$ cat config.mk
export PLATFORM = asap7
export DESIGN_NAME = arc_delay_meter
export DESIGN_NICKNAME = d
export VERILOG_FILES = /design/src/rtl/arc_meter_pkg.sv /design/src/rtl/arc_delay_meter_sense_sync.sv /design/src/rtl/arc_delay_meter.sv
export SDC_FILE = /design/constraint.sdc
export NUM_CORES = 1
export LEC_CHECK = 0
export BUFFER_PORTS_ARGS = -buffer_cell BUFx2_ASAP7_75t_R
export CAP_MARGIN = 20
export CORE_MARGIN = 2
export CORE_UTILIZATION = 35
export CORNER = WC
export CTS_CLUSTER_SIZE = 12
export DETAILED_ROUTE_END_ITERATION = 6
export PLACE_DENSITY = 0.55
export SLEW_MARGIN = 15
export SYNTH_ARGS = -nofsm -noshare
export SYNTH_HDL_FRONTEND = slang
export SYNTH_HIERARCHICAL = 1
export SYNTH_MINIMUM_KEEP_SIZE = 0
export SYNTH_SLANG_ARGS = --single-unit
$ cat constraint.sdc
# times in ps, capacitances in fF
create_clock -name CP -period 507 [get_ports CP]
set_input_delay 76.05 -clock CP [delete_from_list [all_inputs] [get_ports CP]]
set_output_delay 76.05 -clock CP [all_outputs]
set_load 3 [all_outputs]
$ cat src/rtl/arc_meter_pkg.sv
// Shared definitions for the timing-arc delay meter.
//   - FSM state encodings (IDLE -> SETTLE -> MEASURE -> RESULT)
//   - result status codes
//   - synchronizer depth and the fixed loopback offset it introduces
package arc_meter_pkg;

    typedef logic [1:0] state_t;

    localparam state_t S_IDLE    = 2'd0;
    localparam state_t S_SETTLE  = 2'd1;
    localparam state_t S_MEASURE = 2'd2;
    localparam state_t S_RESULT  = 2'd3;

    typedef logic [1:0] status_t;

    localparam status_t ST_OK          = 2'b00;
    localparam status_t ST_TIMEOUT     = 2'b01;
    localparam status_t ST_SETTLE_FAIL = 2'b10;

    localparam int unsigned SYNC_STAGES = 2;

    // A zero-delay loopback reads this many edges: two synchronizer stages plus
    // the edge that registers the detection.
    localparam int unsigned LOOPBACK_OFFSET = 3;

endpackage

$ cat src/rtl/arc_delay_meter_sense_sync.sv
// Multi-flop synchronizer for the asynchronous cell-under-test output pin.
// Ports:
//   CP  - clock, rising edge
//   CDN - asynchronous active-low clear (all stages to 0)
//   d   - asynchronous input
//   q   - synchronized output, SYNC_STAGES edges of latency
module sense_sync
    import arc_meter_pkg::*;
(
    input  logic CP,
    input  logic CDN,
    input  logic d,
    output logic q
);

    logic [SYNC_STAGES-1:0] sync_q;
    logic [SYNC_STAGES-1:0] sync_d;

    always_comb begin
        sync_d = {sync_q[SYNC_STAGES-2:0], d};
    end

    always_ff @(posedge CP or negedge CDN) begin
        if (!CDN) begin
            sync_q <= '0;
        end else begin
            sync_q <= sync_d;
        end
    end

    assign q = sync_q[SYNC_STAGES-1];

endmodule

$ cat src/rtl/arc_delay_meter.sv
// Timing-arc characterization engine. For each request it drives an initial
// level into the cell-under-test, checks the output settled to the matching
// level, launches the transition and counts CP edges until the expected output
// edge is seen through the synchronizer. One result record per request.
// Ports:
//   CP, CDN                     - clock (rising) / async active-low reset
//   req_valid/ready, req_arc_id - request handshake and arc id
//   req_edge                    - 1 = rising launch, 0 = falling launch
//   req_inv                     - 1 = inverting arc
//   launch                      - drive to the cell-under-test input pin
//   sense                       - cell-under-test output pin (asynchronous)
//   res_valid/ready             - result handshake
//   res_arc_id, res_delay       - echoed id, measured edge count
//   res_status                  - 00 ok, 01 timeout, 10 settle fail
module arc_delay_meter
    import arc_meter_pkg::*;
#(
    parameter int unsigned CNT_W      = 16,
    parameter int unsigned ID_W       = 8,
    parameter int unsigned SETTLE_CYC = 8,
    parameter int unsigned TIMEOUT    = 4095
) (
    input  logic            CP,
    input  logic            CDN,
    input  logic            req_valid,
    output logic            req_ready,
    input  logic [ID_W-1:0] req_arc_id,
    input  logic            req_edge,
    input  logic            req_inv,
    output logic            launch,
    input  logic            sense,
    output logic            res_valid,
    input  logic            res_ready,
    output logic [ID_W-1:0] res_arc_id,
    output logic [CNT_W-1:0] res_delay,
    output logic [1:0]      res_status
);

    if (TIMEOUT >= (64'd1 << CNT_W)) begin : g_bad_timeout
        $error("TIMEOUT must be below 2**CNT_W");
    end
    if (SETTLE_CYC < 3) begin : g_bad_settle
        $error("SETTLE_CYC must be at least 3");
    end
    if (LOOPBACK_OFFSET != SYNC_STAGES + 1) begin : g_bad_offset
        $error("LOOPBACK_OFFSET inconsistent with SYNC_STAGES");
    end

    localparam logic [CNT_W-1:0] TimeoutC    = CNT_W'(TIMEOUT);
    localparam logic [CNT_W-1:0] SettleLastC = CNT_W'(SETTLE_CYC);

    state_t           state_q, state_d;
    logic [CNT_W-1:0] cnt_q, cnt_d;
    logic [CNT_W-1:0] cnt_inc;
    logic             edge_q, edge_d;
    logic             inv_q, inv_d;
    logic             launch_q, launch_d;
    logic             res_valid_q, res_valid_d;
    logic [ID_W-1:0]  res_arc_id_q, res_arc_id_d;
    logic [CNT_W-1:0] res_delay_q, res_delay_d;
    status_t          res_status_q, res_status_d;

    logic sense_s;
    logic init_exp;
    logic final_exp;

    sense_sync u_sense_sync (
        .CP  (CP),
        .CDN (CDN),
        .d   (sense),
        .q   (sense_s)
    );

    assign cnt_inc   = cnt_q + CNT_W'(1);
    assign init_exp  = ~edge_q ^ inv_q;
    assign final_exp = edge_q ^ inv_q;

    always_comb begin
        state_d      = state_q;
        cnt_d        = cnt_q;
        edge_d       = edge_q;
        inv_d        = inv_q;
        launch_d     = launch_q;
        res_valid_d  = res_valid_q;
        res_arc_id_d = res_arc_id_q;
        res_delay_d  = res_delay_q;
        res_status_d = res_status_q;

        case (state_q)
            S_IDLE: begin
                if (req_valid) begin
                    edge_d       = req_edge;
                    inv_d        = req_inv;
                    res_arc_id_d = req_arc_id;
                    launch_d     = ~req_edge;
                    cnt_d        = '0;
                    state_d      = S_SETTLE;
                end
            end
            S_SETTLE: begin
                // Counter doubles as the settle timer; launch lands SETTLE_CYC+1
                // edges after acceptance.
                if (cnt_q == SettleLastC) begin
                    if (sense_s != init_exp) begin
                        res_delay_d  = '0;
                        res_status_d = ST_SETTLE_FAIL;
                        res_valid_d  = 1'b1;
                        state_d      = S_RESULT;
                    end else begin
                        launch_d = edge_q;
                        cnt_d    = '0;
                        state_d  = S_MEASURE;
                    end
                end else begin
                    cnt_d = cnt_inc;
                end
            end
            S_MEASURE: begin
                cnt_d = cnt_inc;
                // Detection is checked first so it wins over a same-cycle timeout.
                if (sense_s == final_exp) begin
                    res_delay_d  = cnt_inc;
                    res_status_d = ST_OK;
                    res_valid_d  = 1'b1;
                    state_d      = S_RESULT;
                end else if (cnt_inc == TimeoutC) begin
                    res_delay_d  = TimeoutC;
                    res_status_d = ST_TIMEOUT;
                    res_valid_d  = 1'b1;
                    state_d      = S_RESULT;
                end
            end
            S_RESULT: begin
                if (res_ready) begin
                    res_valid_d = 1'b0;
                    state_d     = S_IDLE;
                end
            end
            default: begin
                state_d = S_IDLE;
            end
        endcase
    end

    always_ff @(posedge CP or negedge CDN) begin
        if (!CDN) begin
            state_q      <= S_IDLE;
            cnt_q        <= '0;
            edge_q       <= 1'b0;
            inv_q        <= 1'b0;
            launch_q     <= 1'b0;
            res_valid_q  <= 1'b0;
            res_arc_id_q <= '0;
            res_delay_q  <= '0;
            res_status_q <= ST_OK;
        end else begin
            state_q      <= state_d;
            cnt_q        <= cnt_d;
            edge_q       <= edge_d;
            inv_q        <= inv_d;
            launch_q     <= launch_d;
            res_valid_q  <= res_valid_d;
            res_arc_id_q <= res_arc_id_d;
            res_delay_q  <= res_delay_d;
            res_status_q <= res_status_d;
        end
    end

    assign req_ready  = (state_q == S_IDLE);
    assign launch     = launch_q;
    assign res_valid  = res_valid_q;
    assign res_arc_id = res_arc_id_q;
    assign res_delay  = res_delay_q;
    assign res_status = res_status_q;

endmodule

=== Word level (Yosys, flattened, before mapping) ===
Index checks and enable logic that the tools add are counted.

* Bits in registers: 50
* Output and inout bits: 29

* Mux-type cells: 31
* Add/subtract/negate cells: 1
* Eq/ne operators: 14
* Reductions and logical operators: 11
* Bitwise operators: 4

{| class="wikitable"
|+ Operators by type and width
! kind !! count
|-
| 2-to-1 mux 16 bit || 7
|-
| case mux 16 bit (3 select lines) || 1
|-
| case mux 16 bit (2 select lines) || 1
|-
| 2-to-1 mux 2 bit || 9
|-
| adder 16 x 1 -> 16 bit, second input constant || 1
|-
| equality test 16 x 12 -> 1 bit, second input constant || 1
|-
| equality test 16 x 4 -> 1 bit, second input constant || 1
|-
| AND reduction 4 bit || 3
|-
| inequality test 2 bit, second input constant || 5
|-
| 2-to-1 mux 1 bit || 9
|-
| case mux 2 bit (4 select lines) || 1
|-
| inequality test 3 bit, second input constant || 2
|-
| nonzero test 3 bit || 2
|-
| AND reduction 5 bit || 1
|-
| equality test 2 bit, second input constant || 2
|-
| case mux 2 bit (2 select lines) || 1
|-
| nonzero test 2 bit || 2
|-
| case mux 1 bit (3 select lines) || 1
|-
| AND reduction 3 bit || 1
|-
| equality test 2 x 1 -> 1 bit, second input constant || 1
|-
| zero test 2 bit || 1
|-
| NOT 1 bit || 2
|-
| case mux 1 bit (2 select lines) || 1
|-
| AND reduction 2 bit || 1
|-
| 3 further kinds || 4
|}

=== Depth between registers and ports, before layout ===
Gate-level depths: netlist of the first run.

* Depth after elaboration: 6
* Depth in mapped cells: 9

=== Modules after synthesis ===
The synthesis of the first run kept the hierarchy.

{| class="wikitable"
|+ By module, submodules not included
! module !! sequential area each (sq um) !! times used !! area each (sq um) !! cells an instance
|-
| arc_delay_meter || 18.196 || 1 || 38.550 || 265
|-
| sense_sync || 0.758 || 1 || 0.948 || 5
|}

=== Worst setup path before layout of the first run ===
Ideal clock, no wire load.

* Kind: flip-flop to flip-flop
* Start point: register cnt_q[8]
* End point: register res_delay_q[3] (netlist: res_delay[3])
* Library setup time: 36.1 ps
* Arrival: 511.1 ps
* Stages on the path, launching flop included: 9
* Clock period less this slack: 547.2 ps
* Slack: -40.2 ps
* Required time: 470.9 ps
* Buffers on the path: 2
* Cells stage by stage: DFFASRHQNx1 > BUFx6f > OR5x1 > OR4x1 > XNOR2x2 > AND4x1 > AND4x1 > BUFx2 > AO221x1

* Longest elaborated chain between the ends: 4

{| class="wikitable"
|+ Ends and longest elaborated chain
! element !! line !! RTL
|-
| start, declared || arc_delay_meter.sv:53 || <nowiki>logic [CNT_W-1:0] cnt_q, cnt_d;</nowiki>
|-
| start signal, assigned || arc_delay_meter.sv:158 || <nowiki>cnt_q <= cnt_d;</nowiki>
|-
| adder 16 x 1 -> 16 bit || arc_delay_meter.sv:74 || <nowiki>assign cnt_inc = cnt_q + CNT_W'(1);</nowiki>
|-
| equality test 16 x 12 -> 1 bit || arc_delay_meter.sv:126 || <nowiki>end else if (cnt_inc == TimeoutC) begin</nowiki>
|-
| inequality test 3 bit (no source line) || - ||
|-
| AND reduction 4 bit (no source line) (*) || - ||
|-
| end signal, assigned || arc_delay_meter.sv:164 || <nowiki>res_delay_q <= res_delay_d;</nowiki>
|-
| end, declared || arc_delay_meter.sv:60 || <nowiki>logic [CNT_W-1:0] res_delay_q, res_delay_d;</nowiki>
|}

Mark *: on every way between the ends. The rest lies on a longest branch, timed or not.
A chain may end at the register's enable or synchronous reset.

=== Worst setup path in the final report of the first run ===
* Start point: register cnt_q[11]
* End point: register res_delay_q[10] (netlist: res_delay[10])

The elaborated chain is that of the path after synthesis.

==> results.md, run 1 <==
Timing:
- Setup repair after global routing could not meet its margin everywhere.
- Setup violations remaining at the end of the flow were counted as 8.
- The maximum clock frequency is about 2.0 GHz.
- Counting I/O delays and the setup requirement, the final critical path takes around 500 ps.
- The final max-slew violation count was 0.
- Final hold analysis gives a worst-case slack of 9.462 ps.
- At the pin with the least slew margin, the transition time is 182.6 ps.
- The final setup skew is 10.12 ps.
- The final worst setup slack is -2.518 ps.
- The total count of hold-check failures in the final report is 0.
- The period utilization is 100.5%.
- In this run the tightest slew margin relative to its limit is a little over two fifths.

Worst setup path:
- The largest driver fanout on the critical path is 13.
- The critical path starts at cnt_q[11]$_DFFE_PN0P_.
- The end of the worst register-to-register path is res_delay[10]$_DFFE_PN0P_.
- The classification of the worst setup path is reg2reg.
- Traced cell by cell, the critical path runs through OR5x1 > OR4x1 > XNOR2x2 > AND4x1 > AND4x1 > BUFx6f > AO221x1.
- The minimum setup slack among reg-to-reg paths is -3 ps.
- The largest stage delay on the critical path is approximately 100 ps.
- The data required time at the worst endpoint is around 560 ps.
- The number of cells traversed by the worst register-to-register path is 7.
- STA classifies the critical path startpoint as a flop.
- On the critical path the largest part of the delay comes from simple AND/OR/NAND/NOR gates.
- The most critical setup path has its endpoint at res_delay[10]$_DFFE_PN0P_.
- The worst reg2reg path startpoint is cnt_q[11]$_DFFE_PN0P_.
- The slowest cell on the critical path is DFFASRHQNx1_ASAP7_75t_R.
- For the worst setup path, the data arrival time is 567 ps.
- The worst setup path is captured at a flop.
- The number of buffers and inverters on the critical path is 1.
- The number of gates on the worst path with buffers counted is 7.
- The critical path's most frequent cell is AND4x1_ASAP7_75t_R.

GRT:
- The number of global-route vias before repair is between 2000 and 3000.
- The first global-routing pass estimated about 1.3 mm of wire.
- The remaining global-route overflow is 0.
- Global routing consumed, over all layers together, 4.654% of the routing resources.
- The largest net degree at the start of global routing is 32.

Clock network:
- The TritonCTS clock tree is built.
- In this run, CTS created clock tree buffers numbering 5.
- The post-CTS clock slew at the launch and capture registers of the worst setup and hold paths is between 60 and 70 ps.
- The number of H-tree branching levels is 2.
- The maximum buffer depth of the clock tree is 2.
- The number of buffers inserted by post-CTS setup repair is 0.
- The clock insertion delay at the later pin of the skew report is around 86 ps.
- Counting every sink on the clock net gives 50.
- CTS placed an instance of BUFx2_ASAP7_75t_R at the clock tree root.

Worst hold path:
- The min-delay analysis places its worst path in the category in2reg.
- The worst hold path depth is 2.

Finish:
- Compared with the post-synthesis result, the final layout area differs by 22.59%.
- The finished layout holds 457 standard cells, fillers aside.
- The sequential cell area is ~19 um2.
- The footprint of the multi-input gates is between 15 and 20 um2.
- The post-layout instance area is 48.42 um2.
- Cells fill about 45% of the core in the end.
- The net count of the finished layout is between 300 and 400.
- The repair_antennas step left the layout with diodes totalling 0.
- The layout has a little under 600 filler cells.
- The share of layout cells above drive strength 1 is between 30% and 40%.

Synth:
- The synthesized design spends more area on one cell type than any other, namely DFFASRHQNx1_ASAP7_75t_R.
- Yosys printed 33 warnings.
- The distinct cell type count after synthesis is 32.
- In the post-synthesis netlist, the cell with the most instances is DFFASRHQNx1_ASAP7_75t_R.
- The area share of the largest cell type after synthesis is between 40% and 50%.
- The netlist area before placement is ~39 um2.
- The gate count after technology mapping is between 200 and 300.
- Of all flip-flops after synthesis, the portion carrying an async set or reset was 100.0%.
- Ranked by instance count, the synthesized netlist is headed by 50 x DFFASRHQNx1_ASAP7_75t_R, 43 x INVx1_ASAP7_75t_R, 19 x AO21x1_ASAP7_75t_R, 16 x BUFx2_ASAP7_75t_R.
- Sequential cells were found to cover between 40% and 50% of the synthesized design area.
- The synthesized design contains 50 register bits.
- The average instance in the mapped netlist occupies 0.1463 um2.
- After synthesis, the cell types taking the most area are DFFASRHQNx1_ASAP7_75t_R 48%, INVx1_ASAP7_75t_R 4.8%, AO221x1_ASAP7_75t_R 4.4%.
- Among all flip-flop cells after synthesis, the most frequent one is DFFASRHQNx1_ASAP7_75t_R.

Power:
- Power spread over the standard cell area amounts to around 7200 nW/um2.
- The static leakage power is 473.8 nW.
- The worst-case IR drop observed on VDD is between 3 and 4 mV.
- Total power for the finished layout comes to 0.3505 mW.

Drt:
- The detail-routed net length per standard cell is ~1.8 um.
- The total DRC errors in the routed layout is 0.
- The routed wire length is 805 um.
- The number of nets still failing antenna checks after routing is 0.
- The post-detailed-route via-to-cell ratio is 6.079.
- The via count is around 2800.
- In this run, the number of DRC markers left after iteration 0 of detailed routing was a little over 90.
- The first detailed-routing pass ran for 3 iterations.

Floorplan:
- The number of ports placed on the die boundary is 44.
- In this run the standard cell core region covers 108.0 um2.
- The die width is 14.62 um.
- The overall die area is 213.8 um2.
- The number of rows created at floorplan is 38.
- The die is approximately 15 um tall.
- The initial utilization of the core area, before any placement, comes to between 30 and 40%.

Placement:
- The number of placed cells counting well taps is 438.
- The number of buffers inserted by port buffering is 43.
- The estimated wirelength of the detail-placed design is 593.6 um.
- The congestion estimate from routability-driven global placement came to between 0.5 and 0.6.
- The cell area after placement is roughly 47 um2.

Outcome:
- The checks that failed: setup timing.
- The run finished, with violations left.

Job:
- The max capacitance violation total is 0.
[power by group]
part           total, mW  switching (mW)  internal [mW]
combinational      0.193           0.107         0.0857
sequential         0.116          0.0148          0.101
clock             0.0412          0.0274         0.0139
total              0.351           0.149          0.201
[cells by family (layout without fill, tap and decap cells)]
| logic type | after synthesis | in the layout | synth area share [%] |
|---|---|---|---|
| other | 2 | 50 | 0.2215 |
| flip-flops | 50 | 50 | 47.99 |
| buffers and inverters | 67 | 130 | 9.930 |
| XOR/XNOR | 12 | 12 | 4.873 |
| AO/OA/AOI/OAI | 72 | 72 | 21.41 |
| AND/OR/NAND/NOR | 67 | 67 | 15.58 |
[how the worst min path moves through the flow]
stage	from	to	slack, ps
final	req_arc_id[4]	res_arc_id[4]$_DFFE_PN0P_	9
after global routing	req_arc_id[4]	res_arc_id[4]$_DFFE_PN0P_	0.4
after CTS	req_arc_id[3]	res_arc_id[3]$_DFFE_PN0P_	1
after detailed placement	u_sense_sync/sync_q[0]$_DFF_PN0_	u_sense_sync/sync_q[1]$_DFF_PN0_	75
after global placement	u_sense_sync/sync_q[0]$_DFF_PN0_	u_sense_sync/sync_q[1]$_DFF_PN0_	75
after floorplan	CDN	cnt_q[0]$_DFFE_PN0P_	48
[final cells by class]
| cell class | instances | area share [%] |
|---|---|---|
| multi-input combinational | 151 | 34.15 |
| sequential | 50 | 39.14 |
| tap | 76 | 4.577 |
| clock buffer | 6 | 1.114 |
| tie | 50 | 4.517 |
| timing repair buffer | 78 | 12.17 |
| inverter | 45 | 4.185 |
| clock inverter | 1 | 0.1506 |
[per-layer routing]
| metal | share of wire (%) | track usage [%] | vias to the layer above | wire length, um |
|---|---|---|---|---|
| M7 | 0 | 0 | - | 0 |
| M6 | 0 | 0 | 0 | 0 |
| M5 | 4.1 | 1.508 | 0 | 33 |
| M4 | 5.3 | 1.603 | 37 | 43 |
| M3 | 48 | 9.106 | 96 | 384 |
| M2 | 43 | 10.50 | 1574 | 343 |
| M1 | - | - | 1071 | - |
[what timing repair did]
| action | in CTS | in global routing |
|---|---|---|
| hold endpoints to repair | 20 | 9 |
| hold buffers | 3 | 9 |
| gates resized for setup | 0 | 2 |
| pin swaps | 0 | 2 |
| setup endpoints to repair | 3 | 19 |
[layout by cell type, fill, tap and decap left out, types with 2 or more instances in the layout]
cell type / synthesis / final
OA211x2_ASAP7_75t_R: 2 / 2
XOR2x2_ASAP7_75t_R: 3 / 3
AND4x1_ASAP7_75t_R: 5 / 5
NOR2x1_ASAP7_75t_R: 14 / 14
AO21x1_ASAP7_75t_R: 19 / 19
AO22x1_ASAP7_75t_R: 12 / 12
INVx3_ASAP7_75t_R: 2 / 3
DFFASRHQNx1_ASAP7_75t_R: 50 / 50
OR2x2_ASAP7_75t_R: 4 / 4
OR4x1_ASAP7_75t_R: 5 / 5
AO221x1_ASAP7_75t_R: 12 / 12
INVx1_ASAP7_75t_R: 43 / 43
OA21x2_ASAP7_75t_R: 7 / 7
OR3x1_ASAP7_75t_R: 10 / 10
NAND2x1_ASAP7_75t_R: 14 / 14
BUFx6f_ASAP7_75t_R: 3 / 2
BUFx2_ASAP7_75t_R: 16 / 77
AND2x2_ASAP7_75t_R: 8 / 8
XNOR2x2_ASAP7_75t_R: 9 / 9
BUFx3_ASAP7_75t_R: 2 / 4
OAI21x1_ASAP7_75t_R: 14 / 14
TIEHIx1_ASAP7_75t_R: 2 / 50
AO32x1_ASAP7_75t_R: 3 / 3
AND3x1_ASAP7_75t_R: 3 / 3
[state kept, by name, summed over array words and instances, names as in the netlist]
signal / count
cnt_q: 16
edge_q: 1
inv_q: 1
launch: 1
res_arc_id: 8
res_delay: 16
res_status: 2
res_valid: 1
state_q: 2
u_sense_sync/sync_q: 2
[worst reg2reg max path, delay by kind of cell, from the launching register on]
| kind | cells | stage delay (ps) |
|---|---|---|
| flops | 1 | 105 |
| xor+xnor | 1 | 54 |
| simple gates | 4 | 253 |
| compound gates | 1 | 36 |
| buf+inv | 1 | 37 |
[stage by stage]
| stage | worst slack (ps) | setup TNS, ps |
|---|---|---|
| 2_1_floorplan | -24.79 | -282.1 |
| 3_3_place_gp | 12.30 | 0 |
| 3_5_place_dp | 4.860 | 0 |
| 4_1_cts | -3.037 | -7.700 |
| 5_1_grt | -18.36 | -202.9 |
| 6_report | -2.518 | -8.812 |
Note: power is estimated with default switching activity, not from simulation.
==> inputs of run 2 (changes only) <==
- CTS_BUF_LIST: not set -> BUFx16f_ASAP7_75t_R
==> run 2 against run 1 <==
  * The run now ends clean
  * Clock skew decreased by 5.6 ps
  * Setup slack improved by 6.4 ps
  * Wire length decreased by 0.37%
  * Design area increased by 0.36%
  * Critical path depth unchanged
==> results.md, run 2 (same netlist as run 1, synthesis figures left out) <==
Finish:
- The sequential cell area is 18.95 um2 (unchanged).
- The utilization of the core after routing is 44.98% (+0.16 points).
- The footprint of the multi-input gates is 16.53 um2 (unchanged).
- The area added between synthesis and finish is 23.03%.
- The net count of the finished layout was 384 (-3.0%).
- The number of diodes is 0 (unchanged).
- The final non-filler cell total is 445 (-2.6%).
- The share of layout cells above drive strength 1 was 29.81% (-2.2 points).
- Leaving out fill and tap cells, the most frequent cell in the layout is BUFx2_ASAP7_75t_R.
- The final-layout fill cell count came to 566 (-2.2%).
- In the layout the commonest cells are 61 x BUFx2_ASAP7_75t_R, 50 x DFFASRHQNx1_ASAP7_75t_R, 50 x TIEHIx1_ASAP7_75t_R.

Clock network:
- The number of H-tree branching levels is 2 (unchanged).
- TritonCTS built the clock tree.
- The clock insertion delay at the later pin of the skew report came to 58 ps (-28 ps).
- The number of sinks handled by clock tree synthesis is 50 (unchanged).
- The tree is rooted in a BUFx16f_ASAP7_75t_R.
- The quantity of hold-fixing buffers added after cts is 0 (-3).
- The maximum buffer depth of the clock tree was 2 (unchanged).
- The total of cells resized after clock tree synthesis came to 0 (unchanged).
- The number of CTS-inserted buffers is 5 (unchanged).
- The number of buffers inserted by post-CTS setup repair was 0 (unchanged).
- The post-CTS clock slew at the launch and capture registers of the worst setup and hold paths came to 17 ps (-49 ps).

Worst setup path:
- The endpoint arrival time on the critical path was 527 ps (-40 ps).
- The startpoint class of the critical path is a flop.
- The minimum setup slack among reg-to-reg paths is 4 ps (+6 ps).
- The critical path is of the reg2reg type.
- The data required time at the worst endpoint is 531 ps (-34 ps).
- The largest driver fanout on the critical path is 13 (unchanged).
- The kind of end point of the critical path is a flop.

Placement:
- The number of buffers inserted by port buffering came to 43 (unchanged).
- The estimated wirelength of the detail-placed design was 593.6 um (unchanged).
- The final weighted congestion in routability-driven placement is 0.5492 (unchanged).
- The number of placed cells counting well taps is 438 (unchanged).

Drt:
- The via count is 2705 (-2.6%).
- The iteration-0 DRC count of the detailed router is 106 (+14%).
- The number of nets still failing antenna checks after routing was 0 (unchanged).
- The total DRC errors in the routed layout is 0 (unchanged).
- The routed wire length came to 802 um (-0.37%).
- The detailed-router iteration count before antenna repair is 3 (unchanged).
- The post-detailed-route via-to-cell ratio is 6.079 (about the same).
- The detail-routed net length per standard cell is 1.802 um (+2.3%).

Timing:
- The max-slew headroom at the worst pin is 40.91% (-2.0 points).
- The total count of hold-check failures in the final report was 0 (unchanged).
- The maximum clock frequency is 1.988 GHz (+1.3%).
- The final setup skew is 4.540 ps (-5.576 ps).
- The final max-slew violation count is 0 (unchanged).
- The slew of the pin with the lowest slew margin is 189.1 ps (+6.509 ps).
- The clock period minus final worst setup slack was 503.1 ps (-6.425 ps).
- The worst hold slack is 19.39 ps (+9.932 ps).
- The period utilization came to 99.23% (-1.3 points).
- Setup repair after global routing could not meet its margin everywhere.
- The setup total negative slack came to 0 ps (+8.812 ps).
- The setup violation total in the final timing report is 0 (-8).

Floorplan:
- The die width is 14.62 um (unchanged).
- The floorplan die height came to 14.62 um (unchanged).
- The floorplan core area is 108.0 um2 (unchanged).
- The number of rows created at floorplan is 38 (unchanged).
- The overall die area is 213.8 um2 (unchanged).
- The starting density of the core is 36.56% (unchanged).
- The number of ports placed on the die boundary is 44 (unchanged).

Job:
- The max capacitance violation total is 0 (unchanged).

Power:
- The worst voltage drop across the vdd grid was 4.249 mV (+11%).
- The total power consumption of the routed design is 0.3948 mW (+13%).
- The static leakage power came to 488.0 nW (+3.0%).
- The power density over the cells came to 8125 nW/um2 (+12%).

GRT:
- The first-pass GRT wire length is 1.284 mm (about the same).
- The global-route total usage across every layer is 4.692% (+0.039 points).
- The largest net degree at the start of global routing is 32 (unchanged).
- The remaining global-route overflow is 0 (unchanged).
- The number of global-route vias before repair is 2529 (-1.1%).

Worst hold path:
- The path class of the lowest-slack min-delay path is in2reg.

Outcome:
- The run finished with clean final reports.
==> run 2: cell types whose count changed in the layout (fill, tap and decap cells not counted), sizes merged <==
cell  delta
INV      +1
BUF     -13
==> run 2: final cells by class <==
type | count | share of cell area, %
Sequential cell | 50 | 39.00
Timing Repair Buffer | 66 | 10.17
Inverter | 45 | 4.170
Clock buffer | 5 | 3.300
Multi-Input combinational cell | 151 | 34.02
Clock inverter | 2 | 0.2700
Tie cell | 50 | 4.500
Tap cell | 76 | 4.560
==> run 2: path summary, 6_finish.rpt <==
| kind | startpoint | to | depth (start not counted) |
|---|---|---|---|
| setup / recovery | cnt_q[11]$_DFFE_PN0P_ | res_delay[11]$_DFFE_PN0P_ | 7 |
| hold / removal | sense | u_sense_sync/sync_q[0]$_DFF_PN0_ | 1 |
| setup reg to reg | cnt_q[11]$_DFFE_PN0P_ | res_delay[11]$_DFFE_PN0P_ | 7 |
| hold reg to reg | u_sense_sync/sync_q[0]$_DFF_PN0_ | u_sense_sync/sync_q[1]$_DFF_PN0_ | 1 |
| max in group asynchronous | CDN | res_arc_id[2]$_DFFE_PN0P_ | 2 |
| min in group asynchronous | CDN | res_status[0]$_DFFE_PN0P_ | 1 |
==> run 2: worst max-delay path: stages, from the launching register on <==
cell	delay, ps
DFFASRHQNx1_ASAP7_75t_R	91
OR5x1_ASAP7_75t_R	82
OR4x1_ASAP7_75t_R	79
XNOR2x2_ASAP7_75t_R	53
AND4x1_ASAP7_75t_R	45
AND4x1_ASAP7_75t_R	47
BUFx6f_ASAP7_75t_R	37
AO221x1_ASAP7_75t_R	34
==> run 2: stage by stage <==
stage                     cell area [um2]  setup WS (ps)
after floorplan                     41.66         -24.79
after global placement              46.86          12.30
after detailed placement            46.86          4.860
after CTS                           48.60          3.310
after global routing                48.60         -10.31
final                               48.60          3.907
==> run 2: report_power, final <==
group	internal (mW)	total [mW]	switching (mW)	leakage, nW
logic	0.0834	0.190	0.107	349
registers	0.102	0.117	0.0148	102
clock network	0.0542	0.0873	0.0330	37.1
total	0.240	0.395	0.154	488
==> run 2: metal layers <==
metal | track usage, % | share of wire [%] | wire length, um | up-vias
M1 | - | - | - | 1047
M2 | 10.44 | 42 | 334 | 1513
M3 | 9.092 | 48 | 383 | 105
M4 | 1.714 | 6.0 | 48 | 40
M5 | 1.715 | 4.4 | 35 | 0
M6 | 0 | 0 | 0 | 0
M7 | 0 | 0 | 0 | -
==> inputs of run 3 (changes only) <==
==> constraint.sdc (replaced) <==
# times in ps, capacitances in fF
create_clock -name CP -period 507 [get_ports CP]
set_input_delay 25.35 -clock CP [delete_from_list [all_inputs] [get_ports CP]]
set_output_delay 25.35 -clock CP [all_outputs]
set_load 3 [all_outputs]
==> run 3 against run 2 <==
  * Global-route usage down 0.055 points
  * Worst hold slack lost 19 ps
  * The run now ends with hold timing unresolved
  * Flip-flop and latch count is the same
  * Largest cell class unchanged
  * Sequential power about the same
  * Critical path depth unchanged
  * First-iteration DRC count decreased by 17%
==> results.md, run 3 (same netlist as run 1, synthesis figures left out) <==
Timing:
- The setup violation total in the final timing report came to 0 (unchanged).
- The final setup skew is 4.246 ps (-0.2940 ps).
- The max-slew headroom at the worst pin is 23.79% (-17 points).
- The worst hold slack was -0.06469 ps (-19.46 ps).
- The maximum clock frequency is 1.996 GHz (+0.42%).
- The final max-slew violation count is 0 (unchanged).
- The clock period minus final worst setup slack came to 501.0 ps (-2.079 ps).
- The slew of the pin with the lowest slew margin was 243.9 ps (+54.79 ps).
- The setup total negative slack came to 0 ps (unchanged).
- Setup repair after global routing could not meet its margin everywhere.
- The total count of hold-check failures in the final report is 1 (+1).
- The period utilization is 98.82% (-0.41 points).

Worst setup path:
- The data required time at the worst endpoint is 530 ps (about the same).
- The slowest stage of the critical path is the DFFASRHQNx1_ASAP7_75t_R cell.
- The largest driver fanout on the critical path is 13 (unchanged).
- The largest stage delay on the critical path is 89 ps (about the same).
- The end of the worst register-to-register path is res_delay[11]$_DFFE_PN0P_.
- The endpoint arrival time on the critical path is 524 ps (-2 ps).
- The worst setup path is launched from a flop.
- The number of cells traversed by the worst register-to-register path is 7 (unchanged).
- In this run the worst setup path begins at cnt_q[11]$_DFFE_PN0P_.
- The classification of the worst setup path is reg2reg.
- The minimum setup slack among reg-to-reg paths is 6 ps (+2 ps).
- The capturing element of the worst setup path is res_delay[11]$_DFFE_PN0P_.
- The signal on the critical path passes through OR5x1 > OR4x1 > XNOR2x2 > AND4x1 > AND4x1 > BUFx6f > AO221x1.
- The kind of end point of the critical path is a flop.
- In this run the critical register-to-register path is launched from cnt_q[11]$_DFFE_PN0P_.
- The critical path's most frequent cell is AND4x1_ASAP7_75t_R.

Drt:
- The post-detailed-route via-to-cell ratio is 6.118 (+0.64%).
- The number of nets still failing antenna checks after routing came to 0 (unchanged).
- The detailed-router iteration count before antenna repair is 4 (+1).
- The iteration-0 DRC count of the detailed router came to 88 (-17%).
- The detail-routed net length per standard cell is 1.823 um (+1.1%).
- The total DRC errors in the routed layout is 0 (unchanged).
- The via count is 2759 (+2.0%).
- The routed wire length is 822 um (+2.5%).

GRT:
- The most utilized layer in the global route result is M2.
- The M4 routing resource usage after global routing is 1.456% (-0.26 points).
- The number of global-route vias before repair is 2508 (-0.83%).
- The remaining global-route overflow was 0 (unchanged).
- The M2 capacity usage during global routing is 10.48% (+0.047 points).
- The first-pass GRT wire length is 1.284 mm (unchanged).
- The global-route total usage across every layer is 4.637% (-0.055 points).
- The global routing usage on M3 is 9.177% (+0.084 points).
- The largest net degree at the start of global routing is 35 (+9.4%).

Clock network:
- The TritonCTS clock tree is built.
- The number of buffers inserted by post-CTS setup repair is 0 (unchanged).
- The number of CTS-inserted buffers is 5 (unchanged).
- The number of sinks handled by clock tree synthesis came to 50 (unchanged).
- The maximum buffer depth of the clock tree was 2 (unchanged).
- The number of H-tree branching levels is 2 (unchanged).
- The post-CTS clock slew at the launch and capture registers of the worst setup and hold paths is 18 ps (about the same).
- The clock insertion delay at the later pin of the skew report is 58 ps (about the same).
- The library cell used as clock root buffer is BUFx16f_ASAP7_75t_R.

Finish:
- The final-layout fill cell count was 606 (+7.1%).
- The area added between synthesis and finish is 24.40%.
- The share of layout cells above drive strength 1 came to 30.93% (+1.1 points).
- The footprint of the multi-input gates is 16.53 um2 (unchanged).
- The number of diodes came to 0 (unchanged).
- The sequential cell area is 18.95 um2 (unchanged).
- In the layout the commonest cells are 67 x BUFx2_ASAP7_75t_R, 50 x DFFASRHQNx1_ASAP7_75t_R, 50 x TIEHIx1_ASAP7_75t_R.
- Leaving out fill and tap cells, the most frequent cell in the layout is BUFx2_ASAP7_75t_R.
- The net count of the finished layout is 390 (+1.6%).

Floorplan:
- The floorplan die height is 14.62 um (unchanged).
- The die width is 14.62 um (unchanged).
- The number of rows created at floorplan was 38 (unchanged).
- The floorplan core area is 108.0 um2 (unchanged).
- The overall die area is 213.8 um2 (unchanged).
- The starting density of the core is 36.56% (unchanged).
- The number of ports placed on the die boundary is 44 (unchanged).

Power:
- The static leakage power came to 496.7 nW (+1.8%).
- The worst voltage drop across the vdd grid is 3.569 mV (-16%).
- The power density over the cells came to 8144 nW/um2 (+0.24%).

Placement:
- The number of buffers inserted by port buffering is 43 (unchanged).
- The final weighted congestion in routability-driven placement is 0.5435 (-1.0%).
- The estimated wirelength of the detail-placed design is 600.9 um (+1.2%).

Job:
- The max capacitance violation total is 0 (unchanged).

Worst hold path:
- The min-delay analysis places its worst path in the category in2reg.

Outcome:
- The run finished, with violations left.
- The checks that failed: hold timing.
run 3: worst min path at each step:
stage / cells after the start / to / start / slack, ps
6_report: 2 / res_arc_id[0]$_DFFE_PN0P_ / req_arc_id[0] / -0.06
5_1_grt: 2 / res_arc_id[0]$_DFFE_PN0P_ / req_arc_id[0] / 0.3
4_1_cts: 2 / res_arc_id[0]$_DFFE_PN0P_ / req_arc_id[0] / 0.3
3_5_place_dp: 1 / u_sense_sync/sync_q[0]$_DFF_PN0_ / sense / 33
3_3_place_gp: 1 / u_sense_sync/sync_q[0]$_DFF_PN0_ / sense / 33
2_1_floorplan: 0 / cnt_q[0]$_DFFE_PN0P_ / CDN / -3
run 3: final cells by class:
type	count	share of cell area, %
Sequential cell	50	38.58
Multi-Input combinational cell	151	33.65
Timing Repair Buffer	72	11.19
Tap cell	76	4.510
Tie cell	50	4.451
Inverter	45	4.125
Clock buffer	5	3.264
Clock inverter	2	0.2374
run 3: through the flow:
stage	instances	setup slack [ps]	total power [mW]	util (%)	cell area (um2)
CTS	450	7.814	0.3995	45.30	48.95
finish	451	5.986	0.4002	45.48	49.13
global route	451	-11.50	0.4164	45.48	49.13
floorplan	318	-24.79	0.2771	-	41.66
global placement	439	13.83	0.3101	43.44	46.93
detailed placement	439	9.877	0.3112	43.44	46.93
run 3: layer usage:
layer | vias to the layer above | wire, um
M1 | 1059 | -
M2 | 1537 | 335
M3 | 130 | 391
M4 | 33 | 56
M5 | 0 | 39
M6 | 0 | 0
M7 | - | 0
run 3: repair_timing:
| item | in CTS | in global routing |
|---|---|---|
| setup endpoints to repair | 0 | 13 |
| hold endpoints to repair | 3 | 1 |
| hold buffers | 4 | 1 |
| gates resized for setup | 0 | 2 |
run 3: power by group:
| part | switching [mW] | leakage (nW) | internal (mW) | total (mW) |
|---|---|---|---|---|
| clock network | 0.0334 | 36.8 | 0.0540 | 0.0875 |
| registers | 0.0149 | 102 | 0.102 | 0.117 |
| logic | 0.108 | 358 | 0.0874 | 0.195 |
run 3: worst max-delay path, delay by kind of cell, from the launching register on:
kind | cells | cell delay (ps)
AND/OR/NAND/NOR | 4 | 253
flip-flops | 1 | 89
XOR/XNOR | 1 | 53
buffers and inverters | 1 | 38
AO/OA/AOI/OAI | 1 | 34
